$ cat config.mk
export PLATFORM = asap7
export DESIGN_NAME = sha3_absorb_padder
export DESIGN_NICKNAME = d
export VERILOG_FILES = /design/src/rtl/sha3_pkg.sv /design/src/rtl/sha3_pad_word.sv /design/src/rtl/sha3_absorb_padder.sv
export SDC_FILE = /design/constraint.sdc
export NUM_CORES = 1
export LEC_CHECK = 0
export BUFFER_PORTS_ARGS = -buffer_cell BUFx2_ASAP7_75t_R
export CAP_MARGIN = 40
export CORE_ASPECT_RATIO = 0.7
export CORE_MARGIN = 1.5
export CORE_UTILIZATION = 30
export CORNER = TC
export DETAILED_ROUTE_END_ITERATION = 10
export PLACE_DENSITY_LB_ADDON = 0.25
export SLEW_MARGIN = 40
export SYNTH_ARGS = -nofsm -noshare
export SYNTH_HDL_FRONTEND = slang
export SYNTH_SLANG_ARGS = --single-unit
$ cat constraint.sdc
# times in ps, capacitances in fF
create_clock -name clk -period 1510 [get_ports clk]
set_input_delay 75.5 -clock clk [delete_from_list [all_inputs] [get_ports clk]]
set_output_delay 75.5 -clock clk [all_outputs]
set_load 2 [all_outputs]
$ cat src/rtl/sha3_pkg.sv
// Shared constants, state type and helpers for the SHA-3 absorb front-end.
// Rate constants are given in 64-bit words per SHA-3 output size.
package sha3_pkg;

  localparam int SHA3_WORD_W         = 64;
  localparam int SHA3_BYTES_PER_WORD = 8;

  localparam logic [7:0] SHA3_DOMAIN_SHA3  = 8'h06;
  localparam logic [7:0] SHA3_DOMAIN_SHAKE = 8'h1F;
  localparam logic [7:0] SHA3_PAD_END      = 8'h80;

  localparam int SHA3_224_RATE_WORDS = 18;
  localparam int SHA3_256_RATE_WORDS = 17;
  localparam int SHA3_384_RATE_WORDS = 13;
  localparam int SHA3_512_RATE_WORDS = 9;

  typedef enum logic [1:0] {
    FILL = 2'd0,
    OUT  = 2'd1,
    PAD  = 2'd2
  } sha3_state_t;

  // A final word can never carry more than a full word of message bytes.
  function automatic logic [3:0] sha3_clamp_nbytes(input logic [3:0] nbytes);
    return (nbytes > 4'd8) ? 4'd8 : nbytes;
  endfunction

endpackage

$ cat src/rtl/sha3_pad_word.sv
// Combinational padding of one 64-bit word: keeps bytes below i_nbytes,
// writes the domain byte at i_nbytes, zeroes the rest and optionally ORs 0x80 into byte 7.
module sha3_pad_word
  import sha3_pkg::*;
(
  input  logic [SHA3_WORD_W-1:0] i_data,
  input  logic [3:0]             i_nbytes,
  input  logic [7:0]             i_domain,
  input  logic                   i_set_end,
  output logic [SHA3_WORD_W-1:0] o_word
);

  genvar gi;
  generate
    for (gi = 0; gi < SHA3_BYTES_PER_WORD; gi++) begin : g_byte
      logic [7:0] w_byte;

      always_comb begin
        w_byte = 8'h00;
        if (4'(gi) < i_nbytes) begin
          w_byte = i_data[8*gi +: 8];
        end else if (4'(gi) == i_nbytes) begin
          w_byte = i_domain;
        end
      end

      // Byte 7 may carry both the domain byte and the end marker (0x86 for SHA-3).
      if (gi == SHA3_BYTES_PER_WORD - 1) begin : g_end
        assign o_word[8*gi +: 8] = w_byte | (i_set_end ? SHA3_PAD_END : 8'h00);
      end else begin : g_mid
        assign o_word[8*gi +: 8] = w_byte;
      end
    end
  endgenerate

endmodule

$ cat src/rtl/sha3_absorb_padder.sv
// SHA-3/SHAKE absorb front-end: packs 64-bit message words into rate-sized padded blocks.
// Optional macro SHA3_MSG_LEN_EN adds the msg_bytes running byte counter output.
module sha3_absorb_padder
  import sha3_pkg::*;
#(
  parameter int         RATE_WORDS = SHA3_512_RATE_WORDS,
  parameter logic [7:0] DOMAIN     = SHA3_DOMAIN_SHA3
) (
  input  logic                              clk,
  input  logic                              rst,
  input  logic [SHA3_WORD_W-1:0]            in_data,
  input  logic                              in_valid,
  input  logic                              in_last,
  input  logic [3:0]                        in_nbytes,
  output logic                              in_ready,
  output logic [SHA3_WORD_W*RATE_WORDS-1:0] blk_data,
  output logic                              blk_valid,
  output logic                              blk_last,
  input  logic                              blk_ready
`ifdef SHA3_MSG_LEN_EN
  ,
  output logic [63:0]                       msg_bytes
`endif
);

  localparam int              IDX_W    = (RATE_WORDS > 1) ? $clog2(RATE_WORDS) : 1;
  localparam logic [IDX_W-1:0] LAST_IDX = IDX_W'(RATE_WORDS - 1);

  sha3_state_t r_state;
  sha3_state_t w_state_next;

  logic [RATE_WORDS-1:0][SHA3_WORD_W-1:0] r_buf;
  logic [IDX_W-1:0]                       r_idx;
  logic                                   r_last;
  logic                                   r_pend;

  logic                   w_accept;
  logic                   w_handoff;
  logic                   w_at_end;
  logic                   w_full_last;
  logic [3:0]             w_nbytes;
  logic [3:0]             w_pad_nbytes;
  logic                   w_pad_end;
  logic [SHA3_WORD_W-1:0] w_word;

  assign w_accept     = in_valid & in_ready;
  assign w_handoff    = blk_valid & blk_ready;
  assign w_at_end     = (r_idx == LAST_IDX);
  assign w_nbytes     = sha3_clamp_nbytes(in_nbytes);
  assign w_full_last  = in_last & (w_nbytes == 4'd8);
  assign w_pad_nbytes = in_last ? w_nbytes : 4'd8;
  assign w_pad_end    = in_last & ~w_full_last & w_at_end;

  sha3_pad_word u_pad_word (
    .i_data    (in_data),
    .i_nbytes  (w_pad_nbytes),
    .i_domain  (DOMAIN),
    .i_set_end (w_pad_end),
    .o_word    (w_word)
  );

  always_ff @(posedge clk or posedge rst) begin
    if (rst) begin
      r_state <= FILL;
    end else begin
      r_state <= w_state_next;
    end
  end

  always_comb begin
    w_state_next = r_state;
    case (r_state)
      FILL: begin
        if (w_accept && (in_last || w_at_end)) begin
          w_state_next = OUT;
        end
      end
      OUT: begin
        if (blk_ready) begin
          w_state_next = r_pend ? PAD : FILL;
        end
      end
      PAD:     w_state_next = OUT;
      default: w_state_next = FILL;
    endcase
  end

  always_comb begin
    in_ready  = (r_state == FILL);
    blk_valid = (r_state == OUT);
  end

  // Untouched buffer bytes stay zero because the buffer is cleared on every handoff,
  // so the end marker and domain byte can simply be written rather than ORed in.
  always_ff @(posedge clk or posedge rst) begin
    if (rst) begin
      r_buf  <= '0;
      r_idx  <= '0;
      r_last <= 1'b0;
      r_pend <= 1'b0;
    end else begin
      case (r_state)
        FILL: begin
          if (w_accept) begin
            r_buf[r_idx] <= w_word;
            r_idx        <= r_idx + 1'b1;
            if (!in_last) begin
              r_last <= 1'b0;
            end else if (!w_full_last) begin
              r_last <= 1'b1;
              if (!w_at_end) begin
                r_buf[RATE_WORDS-1][63:56] <= SHA3_PAD_END;
              end
            end else if (!w_at_end) begin
              r_last                     <= 1'b1;
              r_buf[r_idx + 1'b1][7:0]   <= DOMAIN;
              r_buf[RATE_WORDS-1][63:56] <= SHA3_PAD_END;
            end else begin
              // Message ended exactly on a block boundary: padding needs its own block.
              r_last <= 1'b0;
              r_pend <= 1'b1;
            end
          end
        end
        OUT: begin
          if (blk_ready) begin
            r_buf  <= '0;
            r_idx  <= '0;
            r_last <= 1'b0;
          end
        end
        PAD: begin
          r_buf[0][7:0]              <= DOMAIN;
          r_buf[RATE_WORDS-1][63:56] <= SHA3_PAD_END;
          r_last                     <= 1'b1;
          r_pend                     <= 1'b0;
        end
        default: ;
      endcase
    end
  end

  assign blk_last = r_last;

  genvar gi;
  generate
    for (gi = 0; gi < RATE_WORDS; gi++) begin : g_blk
      assign blk_data[SHA3_WORD_W*gi +: SHA3_WORD_W] = r_buf[gi];
    end
  endgenerate

`ifdef SHA3_MSG_LEN_EN
  logic [63:0] r_msg_bytes;

  always_ff @(posedge clk or posedge rst) begin
    if (rst) begin
      r_msg_bytes <= '0;
    end else if (w_handoff && r_last) begin
      r_msg_bytes <= '0;
    end else if (w_accept) begin
      r_msg_bytes <= r_msg_bytes + 64'(w_pad_nbytes);
    end
  end

  assign msg_bytes = r_msg_bytes;
`else
  logic w_unused;
  assign w_unused = w_handoff;
`endif

endmodule

* Word level (Yosys, flattened, before mapping) *
Index checks and enable logic that the tools add are counted.

storage, ports and cells
  logic and storage cells = 118
  register bits after elaboration = 584
  output and inout bits = 579
  input bits = 73

cells by class
  equality and inequality tests = 17
  order comparisons = 13
  add/sub/neg operators = 1
  mux-type cells = 53
  bitwise operators = 6
  reduce and logical (&&, ||, !) cells = 13

operators with widths
  operator              count
  $mux W576             4
  $bwmux W576           2
  $pmux W560 S2         1
  $mux W568             1
  $demux W64 S4         2
  $mux W8               12
  $mux W64              1
  $pmux W8 S3           2
  $mux W3               8
  $eq A3 B4 Y1 const A  4
  $lt A3 B4 Y1 const A  4
  $mux W4               4
  $lt A4 B5 Y1 const B  2
  $ne A2 B1 Y1 const B  5
  $mux W1               9
  $eq A2 B4 Y1 const A  2
  $eq A4 B4 Y1 const B  2
  $ge A4 B1 Y1 const B  2
  $lt A1 B4 Y1 const A  2
  $lt A2 B4 Y1 const A  2
  $or A8 B8 Y8          1
  $pmux W4 S2           1
  $mux W2               3
  $pmux W2 S3           1
  19 further kinds      26

* Logic depth before layout (Yosys ltp) *
Gate-level depths: netlist of the first run.

  depth in word-level cells = 16
  gate-level depth with buffers = 8
  gate-level depth less buffers = 5

* By module *
From an unflattened synthesis of the first run, not the netlist that was laid out.

unflattened totals
  cell total of the unflattened synthesis = 2471
  area total of the unflattened synthesis = 388.922 um^2

modules (own cells, without submodules)
  module              seq. area each (um^2)  cells each  instances  area each (um^2)
  sha3_absorb_padder  221.383                2329        1          373.875
  sha3_pad_word       0.000                  142         1          15.047

* Worst setup path after synthesis of the first run *
OpenSTA, ideal clock, no wires.

  path kind = reg-to-reg
  start point = reg r_idx[1]
  end point = reg r_buf, in the netlist blk_data[74]
  data required time = 1481.9 ps
  clock period less this slack = 284.4 ps
  stages on the path, launching flop included = 8
  data arrival time = 256.3 ps
  path slack = 1225.6 ps
  path buffers = 3
  setup time = 28.1 ps
  cells stage by stage = DFFASRHQNx1 BUFx6f AND2x2 AND3x2 AO32x1 BUFx3 BUFx12f OAI22x1

between the ends
  longest elaborated chain between the ends = 11
  elaborated cells between the ends (all ways) = 15
  those cells by class = add/sub (1); order compare (2); eq/ne (1); mux (10); reduce/logical (1)

ends and longest elaborated chain
  element                                                                    RTL line                   source
  start, declared                                                            sha3_absorb_padder.sv:33   logic [IDX_W-1:0] r_idx;
  start signal, assigned                                                     sha3_absorb_padder.sv:106  r_idx <= r_idx + 1'b1;
  $lt A4 B5 Y1 (implied by the code) / $ge A4 B1 Y1 (equally long branches)  sha3_absorb_padder.sv:105  r_buf[r_idx] <= w_word;
  $logic_and A1 B1 Y1 (implied by the code)                                  sha3_absorb_padder.sv:105
  $mux W64 (implied by the code)                                             sha3_absorb_padder.sv:105
  $demux W64 S4                                                              sha3_absorb_padder.sv:105
  $bwmux W576                                                                sha3_absorb_padder.sv:105
  $bwmux W576                                                                sha3_absorb_padder.sv:116  r_buf[r_idx + 1'b1][7:0] <= DOMAIN;
  $mux W576                                                                  sha3_absorb_padder.sv:114  end else if (!w_at_end) begin
  $mux W568                                                                  sha3_absorb_padder.sv:109  end else if (!w_full_last) begin
  $mux W576 *                                                                sha3_absorb_padder.sv:107  if (!in_last) begin
  $mux W576 *                                                                sha3_absorb_padder.sv:104  if (w_accept) begin
  $pmux W560 S2 *                                                            sha3_absorb_padder.sv:102  case (r_state)
  end signal, assigned by index                                              sha3_absorb_padder.sv:105
  end, declared                                                              sha3_absorb_padder.sv:32   logic [RATE_WORDS-1:0][SHA3_WORD_W-1:0] r_buf;

Every way passes the cells marked *; elsewhere a longest branch is shown, timed or not. The select of a mux whose other input is x is not followed.
A chain may end at the register's enable or synchronous reset.

* Worst setup path in the final report of the first run *
  start point = reg r_state[1]
  end point = reg r_buf, in the netlist blk_data[194]

between the ends
  longest elaborated chain between the ends = 4
  elaborated cells between the ends (all ways) = 8
  those cells by class = eq/ne (3); mux (1); bitwise (1); reduce/logical (3)

ends and longest elaborated chain
  element                      RTL line                                             source
  start, declared              sha3_absorb_padder.sv:29                             sha3_state_t r_state;
  start signal, assigned       sha3_absorb_padder.sv:66                             r_state <= w_state_next;
  $logic_not A2 Y1             sha3_absorb_padder.sv:89, sha3_absorb_padder.sv:102
  $and A1 B1 Y1                sha3_absorb_padder.sv:46                             assign w_accept = in_valid & in_ready;
  $ne A2 B1 Y1 (no line)       n/a
  $reduce_and A3 Y1 (no line)  n/a

Several ways; a longest one is shown, not always the timed one.

==> flow_summary.ini, run 1 <==
[status]
status = finished, final reports clean

[layout]
nets = 3492
num-fill-cells = 6135
area_delta_synth_final_pct = 25.2
final_cells = 3716
num_antenna_cells = 0
drive_gt1_share_pct = 28.9

[setup_path]
timing.rr.start = r_state[1]
critPathLaunch = r_state[1]
rrSetupSlack_ps = 1042
critical_path_arrival_ps = 541
worstSetupEndpointType = flip-flop
critPathRequiredTime_ps = 1583
r2r_cells = 6
path_max_fanout = 69
critPathKind = flip-flop to flip-flop
start_kind = flip-flop
reg2reg_to = blk_data[194]

[global_route]
grt_pass1_wl_mm = 18.7
grt_max_degree = 93
grt_pass1_vias = 24700
grt_usage_pct = 10.6
grt_remaining_overflow = 0

[timing]
rsz0062_at_grt = no
finalCriticalPeriod_ps = 468
setup_viol = 0
setup_tns_ps = 0
maxSlewHeadroom_pct = 43.2
finalHoldWorstSlack_ps = 10.9
clock.fmax_mhz = 2130
clock_skew_ps = 11.2
setup_slack_ps = 1042
tightest_slew_ps = 182
period_share_pct = 31.0
drv_slew = 0
hold_violations = 0

[power_and_ir_drop]
p_sw_mw = 0.561
power_leakage_nw = 346
worst_ir_drop_vdd_v = 0.000966
seqPwrFrac_pct = 33.6
p_comb_share_pct = 41.2
clkPwrFrac_pct = 25.2
internal_power_mw = 0.825
p_sw_share_pct = 40.5
powerDensity_nw_per_um2 = 2950

[clock_tree]
path_clk_slew_ps = 18
clock_sinks = 584
postCtsSetupBuffers = 0
cts_hold_buf = 1
clockRootBuffer = BUFx8
cts_buffer_depth = 3
cts.repair.resized = 0
tritoncts = done
cts_made_buffers = 34
htreeDepth = 2
clk_latency_ps = 96

[logic_synthesis]
synth_xor_area_share_pct = 0.0855
ys_seq_area_share_pct = 59.0
synthSimpleGateAreaFrac_pct = 4.70
syn_inst = 2251
synth_comb_area_leader = compound AO/OA/AOI/OAI gates
synth_fa_ha_area_share_pct = 0
ys_ff_latch = 584
avgSynthCellArea_um2 = 0.167
synth_warnings = 1
yosysUniqueCellTypes = 43
synth-compound-area-share_pct = 23.8
syn_area_um2 = 375

[routing]
route.m4.wl_mm = 1.55
dr.pass1.iters = 4
m3WireLength_mm = 6.39
vias_per_cell = 8.09
drc_errors = 0
ant_nets = 0
vias = 30100
drt-initial-drc-count = 1015
wl_m2_mm = 5.02
wl_per_cell_um = 3.66
wirelength_mm = 13.6

[hold_path]
hp-class = primary input to async pin

[floorplanning]
ios = 652
initial_core_util_pct = 30.2
fp.dieH_um = 32.6
die_w_um = 45.3
die_area_um2 = 1470
core-area_um2 = 1240
rows = 109

[place]
place_ws_ps = 1030
portBuffers = 651
dp_hpwl_mm = 9.97
place_inst = 3630
place.gp.congestion = 0.578

[run]
max-cap-violations = 0
==> worst max-delay path, stage by stage (launching register included) <==
cell and delay [ps]:
DFFASRHQNx1 63, BUFx3 82, AND3x1 53, BUFx3 47
AND3x1 63, BUFx3 56, AO221x1 47
==> power groups by stage <==
stage,logic [mW],clock network (mW),registers [mW]
after floorplan,0.388,0,0.468
after global placement,0.523,0,0.474
after detailed placement,0.560,0,0.475
after CTS,0.561,0.354,0.467
after global routing,0.598,0.368,0.470
final,0.571,0.349,0.466
==> sequential cells by signal, summed over array words and instances, names as in the netlist <==
signal and count:
blk_data 576, r_idx 4, r_state 2, blk_last 1, r_pend 1
==> placed cells by master, fill, tap and decap left out, drive strengths merged, types with 17 or more instances in the layout <==
cell | netlist | final
TIEHI | 1 | 584
AND3 | 22 | 22
DFFASRHQN | 584 | 584
AND2 | 21 | 21
AO32 | 373 | 373
BUF | 212 | 811
INV | 595 | 603
NAND2 | 27 | 27
AO221 | 18 | 18
OA21 | 57 | 57
OA31 | 57 | 57
OAI22 | 139 | 139
NOR2 | 17 | 17
AND5 | 52 | 52
==> per-stage QoR <==
stage | utilization [%] | total power [mW] | instance area [um2]
3_3_place_gp | 35.3 | 0.997 | 438
6_report | 37.8 | 1.39 | 470
5_1_grt | 37.8 | 1.44 | 470
2_1_floorplan | - | 0.855 | 401
3_5_place_dp | 36.1 | 1.03 | 449
4_1_cts | 37.2 | 1.38 | 463
==> synthesized netlist by cell type, drive strengths merged <==
cell	instances	share of area [%]
AO21	11	0.26
DFFASRHQN	584	59
XOR2	1	0.043
AO31	2	0.12
AOI211	1	0.047
BUF	212	5.4
AND3	22	0.52
OA22	1	0.039
OR5	1	0.031
NOR2	17	0.41
AO32	373	12
OR2	5	0.12
AND2	21	0.51
AOI21	2	0.062
XNOR2	1	0.043
AND5	52	1.6
NAND2	27	0.71
OA21	57	1.6
AND4	11	0.30
OAI22	139	5.4
OA211	8	0.25
OAI21	10	0.31
AOI221	2	0.11
OR4	7	0.19
AO211	1	0.062
NAND3	1	0.043
TIEHI	1	0.012
OR3	11	0.26
AO221	18	0.70
INV	595	7.0
OA31	57	3.3
==> cell type report <==
class,count,area (um2),area share (%)
sequential,584,221,47.1
multi-input combinational,859,107,22.9
timing repair buffer,761,67.0,14.3
inverter,595,26.2,5.58
tie,584,25.5,5.44
clock buffer,50,12.7,2.71
tap,273,7.96,1.69
clock inverter,10,1.39,0.295
==> metal layers <==
layer / part of all wire [%] / up-vias / track usage (%)
M6: 0.15 / 2 / 0.166
M3: 47 / 2316 / 20.9
M5: 4.6 / 16 / 2.70
M1: - / 9625 / -
M2: 37 / 17600 / 24.4
M4: 11 / 558 / 4.15
M7: 0 / - / 0
==> cells by family after synthesis <==
logic type      Yosys count
buf+inv                 807
flops                   584
compound gates          682
other cells               1
xor+xnor                  2
simple gates            175
==> worst max path at each step <==
stage | to | cells past startpoint | slack [ps]
finish | blk_data[194] | 6 | 1042
global route | blk_data[194] | 6 | 1024
CTS | blk_data[213] | 6 | 1042
detailed placement | blk_data[437] | 5 | 1030
global placement | blk_data[283] | 5 | 1004
floorplan | blk_data[0] | 1 | 625
Note: power is estimated with default switching activity, not from simulation.
==> run 2, diff against run 1 <==
clock period = 380 ps   (was 1510 ps; I/O delays follow)
==> run 2 against run 1 <==
Net effect: sequential cell count unchanged; clock power increased to 4.0 times the previous value; via count increased by 3.8%; critical path depth unchanged; register-to-register slack got worse by 1000 ps; wire length increased by 3.4%; hold slack got worse by 6.4 ps; setup slack got worse by 1000 ps; fmax increased by 27%; largest power group unchanged; critical path type unchanged; clock skew decreased by 0.75 ps.
==> flow_summary.ini, run 2 (same netlist as run 1, synthesis figures left out) <==
[layout]
final_core_util_pct = 38.5
largest_register_ffs = 576
area_delta_synth_final_pct = 27.5
drive_gt1_share_pct = 32.9
final_common_cell = BUFx2
nets = 3705
layout_common_cells = BUFx2 (866), INVx1 (588), DFFASRHQNx1 (584), TIEHIx1 (584), AO32x1 (373)
num_antenna_cells = 0
num-fill-cells = 6150

[timing]
setup_viol = 0
period_share_pct = 97.2
clock_skew_ps = 10.5
finalCriticalPeriod_ps = 369
setup_tns_ps = 0
hold_violations = 0
clock.fmax_mhz = 2710
maxSlewHeadroom_pct = 29.9
tightest_slew_ps = 224
finalHoldWorstSlack_ps = 4.47
setup_slack_ps = 10.7
drv_slew = 0
rsz0062_at_grt = no

[routing]
dr.pass1.iters = 5
wirelength_mm = 14.1
drt-initial-drc-count = 961
vias_per_cell = 7.95
wl_per_cell_um = 3.58
ant_nets = 0
drc_errors = 0
vias = 31200

[power_and_ir_drop]
power_leakage_nw = 347
powerDensity_nw_per_um2 = 11500
worst_ir_drop_vdd_v = 0.00388

[setup_path]
path_max_fanout = 19
rrSetupSlack_ps = 11
start_kind = flip-flop
cpPeakStageDelay_ps = 87
timing.rr.start = r_state[0]
critPathKind = flip-flop to flip-flop
crit_buf_inv = 3
critPathRequiredTime_ps = 455
crit_slowest_cell = DFFASRHQNx1
path_cells = INVx1, NAND2x2, OA31x2, BUFx6f, AO32x1, BUFx2
crit_family = compound AO/OA/AOI/OAI gates
reg2reg_to = blk_data[348]
critical_path_arrival_ps = 444
worstSetupEndpointType = flip-flop
r2r_cells = 6

[floorplanning]
die_area_um2 = 1470
fp.dieH_um = 32.6
ios = 652
core-area_um2 = 1240
rows = 109
die_w_um = 45.3
initial_core_util_pct = 30.2

[hold_path]
hold_end = blk_data[395]
whs_path_depth = 4
hp-class = primary input to flip-flop
hold_start = in_data[11]

[clock_tree]
path_clk_slew_ps = 19
clock_sinks = 584
htreeDepth = 2
cts_made_buffers = 34
clockRootBuffer = BUFx8
cts_buffer_depth = 3
tritoncts = done
clk_latency_ps = 95

[global_route]
grt_pass1_vias = 26400
grt_usage_pct = 11.0
grt_remaining_overflow = 0
grt_pass1_wl_mm = 19.4
grt_max_degree = 94

[place]
place_ws_ps = 36.5
portBuffers = 651
place.gp.congestion = 0.579
dp_hpwl_mm = 10.1

[status]
status = finished, final reports clean

[run]
max-cap-violations = 0
## run 2: cell types whose count changed in the layout (fill, tap and decap cells not counted), moves of 2 or more
cell     change
BUFx6f      +16
BUFx4f      -11
BUFx12f      -7
BUFx10       -2
AO32x1       +4
INVx3        +2
BUFx8        -3
BUFx12      -10
BUFx16f     -19
AO32x2       -4
BUFx2      +209
BUFx3       +39
## run 2: layer usage
metal,vias to the layer above,routed length (um),track usage (%)
M2,18000,5020,25.1
M1,10100,-,-
M7,-,0,0
M4,616,1710,4.27
M5,2,737,3.21
M3,2538,6610,21.5
M6,0,2,0.0166
## run 2: how the worst max path moves through the flow
stage / slack [ps] / cells past startpoint / start / endpoint
2_1_floorplan: 44 / 1 / rst / blk_data[0]
3_3_place_gp: 38 / 5 / r_state[0] / blk_data[331]
3_5_place_dp: 37 / 5 / r_state[0] / blk_data[333]
4_1_cts: 21 / 6 / r_state[0] / blk_data[348]
5_1_grt: 2 / 6 / r_state[0] / blk_data[348]
6_report: 11 / 6 / r_state[0] / blk_data[348]
## run 2: report_power, final
group          switching (mW)  internal, mW  leakage, nW
Clock                   0.681         0.725         21.3
Sequential              0.147          1.69         84.0
Combinational            1.42         0.842          242
Total                    2.25          3.26          347
## run 2: repair_timing
action / 4_1_cts / 5_1_grt
hold buffers: 213 / 1
setup buffers: 0 / 0
endpoints found under the hold margin: 681 / 1
## run 2: stage by stage
| stage | std cells | total power, mW | area, um2 |
|---|---|---|---|
| 2_1_floorplan | 2834 | 3.39 | 401 |
| 3_3_place_gp | 3650 | 4.08 | 447 |
| 3_5_place_dp | 3652 | 4.09 | 448 |
| 4_1_cts | 3924 | 5.54 | 477 |
| 5_1_grt | 3928 | 5.71 | 478 |
| 6_report | 3928 | 5.51 | 478 |
## run 2: worst register-to-register path: stages, from the launching register on
cell and delay (ps):
DFFASRHQNx1 87, INVx1 39, NAND2x2 44, OA31x2 73, BUFx6f 48, AO32x1 39
BUFx2 18
## run 2: area by class of cell
type	count	area [um2]	area share [%]
multi-input combinational	859	107	22.5
tap	273	7.96	1.67
timing repair buffer	974	75.3	15.8
clock inverter	11	1.11	0.232
inverter	595	26.5	5.54
clock buffer	48	12.8	2.68
tie	584	25.5	5.34
sequential	584	221	46.3
==> run 3, diff against run 2 <==
CELL_PAD_IN_SITES_DETAIL_PLACEMENT = 0   (was not set)
CELL_PAD_IN_SITES_GLOBAL_PLACEMENT = 2   (was not set)
SETUP_SLACK_MARGIN = 15.0   (was not set)
==> run 3 against run 2 <==
Net effect: sequential power about the same; clock-buffer cell count unchanged; combinational power about the same; setup slack improved by 11 ps; wire length increased by 3.4%; core utilization decreased by 0.095 points; sequential share of layout area increased by 0.11 points; first-iteration DRC count decreased by 9.9%; die area unchanged; clock power about the same; register-to-register slack improved by 11 ps; critical path depth decreased by 1; critical path type unchanged; largest power group unchanged.
==> flow_summary.ini, run 3 (same netlist as run 1, synthesis figures left out) <==
[timing]
maxSlewHeadroom_pct = 48.2
clock.fmax_mhz = 2790
tightest_slew_ps = 166
hold_violations = 0
setup_viol = 0
setup_slack_ps = 22.0
rsz0062_at_grt = no
finalCriticalPeriod_ps = 358
drv_slew = 0
setup_tns_ps = 0
clock_skew_ps = 10.4
period_share_pct = 94.2

[global_route]
grt_remaining_overflow = 0
grt_max_degree = 104
grt_pass1_vias = 25900
grt_usage_pct = 11.3
grt_pass1_wl_mm = 19.8

[setup_path]
r2r_cells = 5
crit_buf_inv = 2
start_kind = flip-flop
reg2reg_to = blk_data[335]
rrSetupSlack_ps = 22
timing.rr.start = r_idx[3]
cpPeakStageDelay_ps = 101
path_cells = INVx2, OR4x1, OA31x2, BUFx3, AO32x1
crit_slowest_cell = DFFASRHQNx1
crit_family = flip-flops
critPathRequiredTime_ps = 463
critPathKind = flip-flop to flip-flop
worstSetupEndpointType = flip-flop
critical_path_arrival_ps = 441
path_max_fanout = 24

[clock_tree]
htreeDepth = 2
clock_sinks = 584
path_clk_slew_ps = 20
cts_made_buffers = 34
clockRootBuffer = BUFx8
tritoncts = done
cts_buffer_depth = 3
clk_latency_ps = 96

[hold_path]
hold_end = blk_data[202]
whs_path_depth = 4
hp-class = primary input to flip-flop
hold_start = in_data[10]

[layout]
num_antenna_cells = 0
final_cells = 3915
multi_input_area_um2 = 107
final_core_util_pct = 38.4
nets = 3692
largest_register_ffs = 576
area_delta_synth_final_pct = 27.1
final_common_cell = BUFx2
regArea_um2 = 221
drive_gt1_share_pct = 32.7
num-fill-cells = 6384
layout_common_cells = BUFx2 (860), INVx1 (588), DFFASRHQNx1 (584), TIEHIx1 (584), AO32x1 (373)

[floorplanning]
core-area_um2 = 1240
initial_core_util_pct = 30.2
fp.dieH_um = 32.6
rows = 109
die_w_um = 45.3
die_area_um2 = 1470
ios = 652

[routing]
vias_per_cell = 7.94
wl_m2_mm = 5.57
route.m4.wl_mm = 1.42
ant_nets = 0
dr.pass1.iters = 5
m3WireLength_mm = 6.84
vias = 31100
wl_per_cell_um = 3.72
drt-initial-drc-count = 866
wirelength_mm = 14.6
drc_errors = 0

[place]
portBuffers = 651
place.gp.congestion = 0.586
place_ws_ps = 28.6
place_inst = 3646
dp_hpwl_mm = 10.2

[power_and_ir_drop]
finalPower_mw = 5.47
powerDensity_nw_per_um2 = 11500
power_leakage_nw = 343
worst_ir_drop_vdd_v = 0.00465

[status]
status = finished, final reports clean

[run]
max-cap-violations = 0
-- run 3: cell count changes in the layout (fill, tap and decap cells not counted), moves of 2 or more --
cell    change
BUFx2       -6
INVx4       -2
BUFx8       +3
BUFx6f     -11
BUFx3       +5
BUFx4f      -3
BUFx10      -2
-- run 3: worst max-delay path by stage --
stage / start / end / cells past startpoint
after floorplan: rst / blk_data[0] / 1
after global placement: r_state[0] / blk_data[424] / 5
after detailed placement: r_state[0] / blk_data[427] / 5
after CTS: r_state[0] / blk_data[84] / 6
after global routing: r_idx[0] / blk_data[488] / 7
final: r_idx[3] / blk_data[335] / 5
-- run 3: tightest hold or removal path: cells and delay by family --
kind	cells	cell delay, ps
compound gates	2	70
buf+inv	2	33
-- run 3: report_power, final --
part / switching (mW) / internal [mW]
Sequential: 0.141 / 1.69
Clock: 0.680 / 0.710
Combinational: 1.42 / 0.820
-- run 3: area by class of cell --
| class | instances | share of cell area, % |
|---|---|---|
| sequential | 584 | 46.4 |
| multi-input combinational | 859 | 22.5 |
| timing repair buffer | 961 | 15.5 |
| inverter | 595 | 5.56 |
| tie | 584 | 5.36 |
| clock buffer | 48 | 2.65 |
| tap | 273 | 1.67 |
| clock inverter | 11 | 0.275 |
-- run 3: what timing repair did --
action / 4_1_cts / 5_1_grt
hold endpoints to repair: 660 / 0
setup buffers: 0 / 1
setup endpoints to repair: 0 / 58
hold buffers: 207 / 0
-- run 3: routing by layer --
layer / GRT usage [%] / vias to the layer above / share of wire [%]
M7: 0 / - / 0
M6: 0 / 0 / 0
M5: 3.14 / 4 / 4.9
M4: 3.95 / 582 / 9.8
M3: 22.3 / 2074 / 47
M2: 26.3 / 18400 / 38
M1: - / 10000 / -
-- run 3: stage by stage --
step | area (um2) | hold WS (ps)
after CTS | 476 | 0.360
after detailed placement | 447 | 54.1
after global routing | 477 | 1.19
final | 477 | 10.7
after floorplan | 401 | 29.1
after global placement | 447 | 54.6
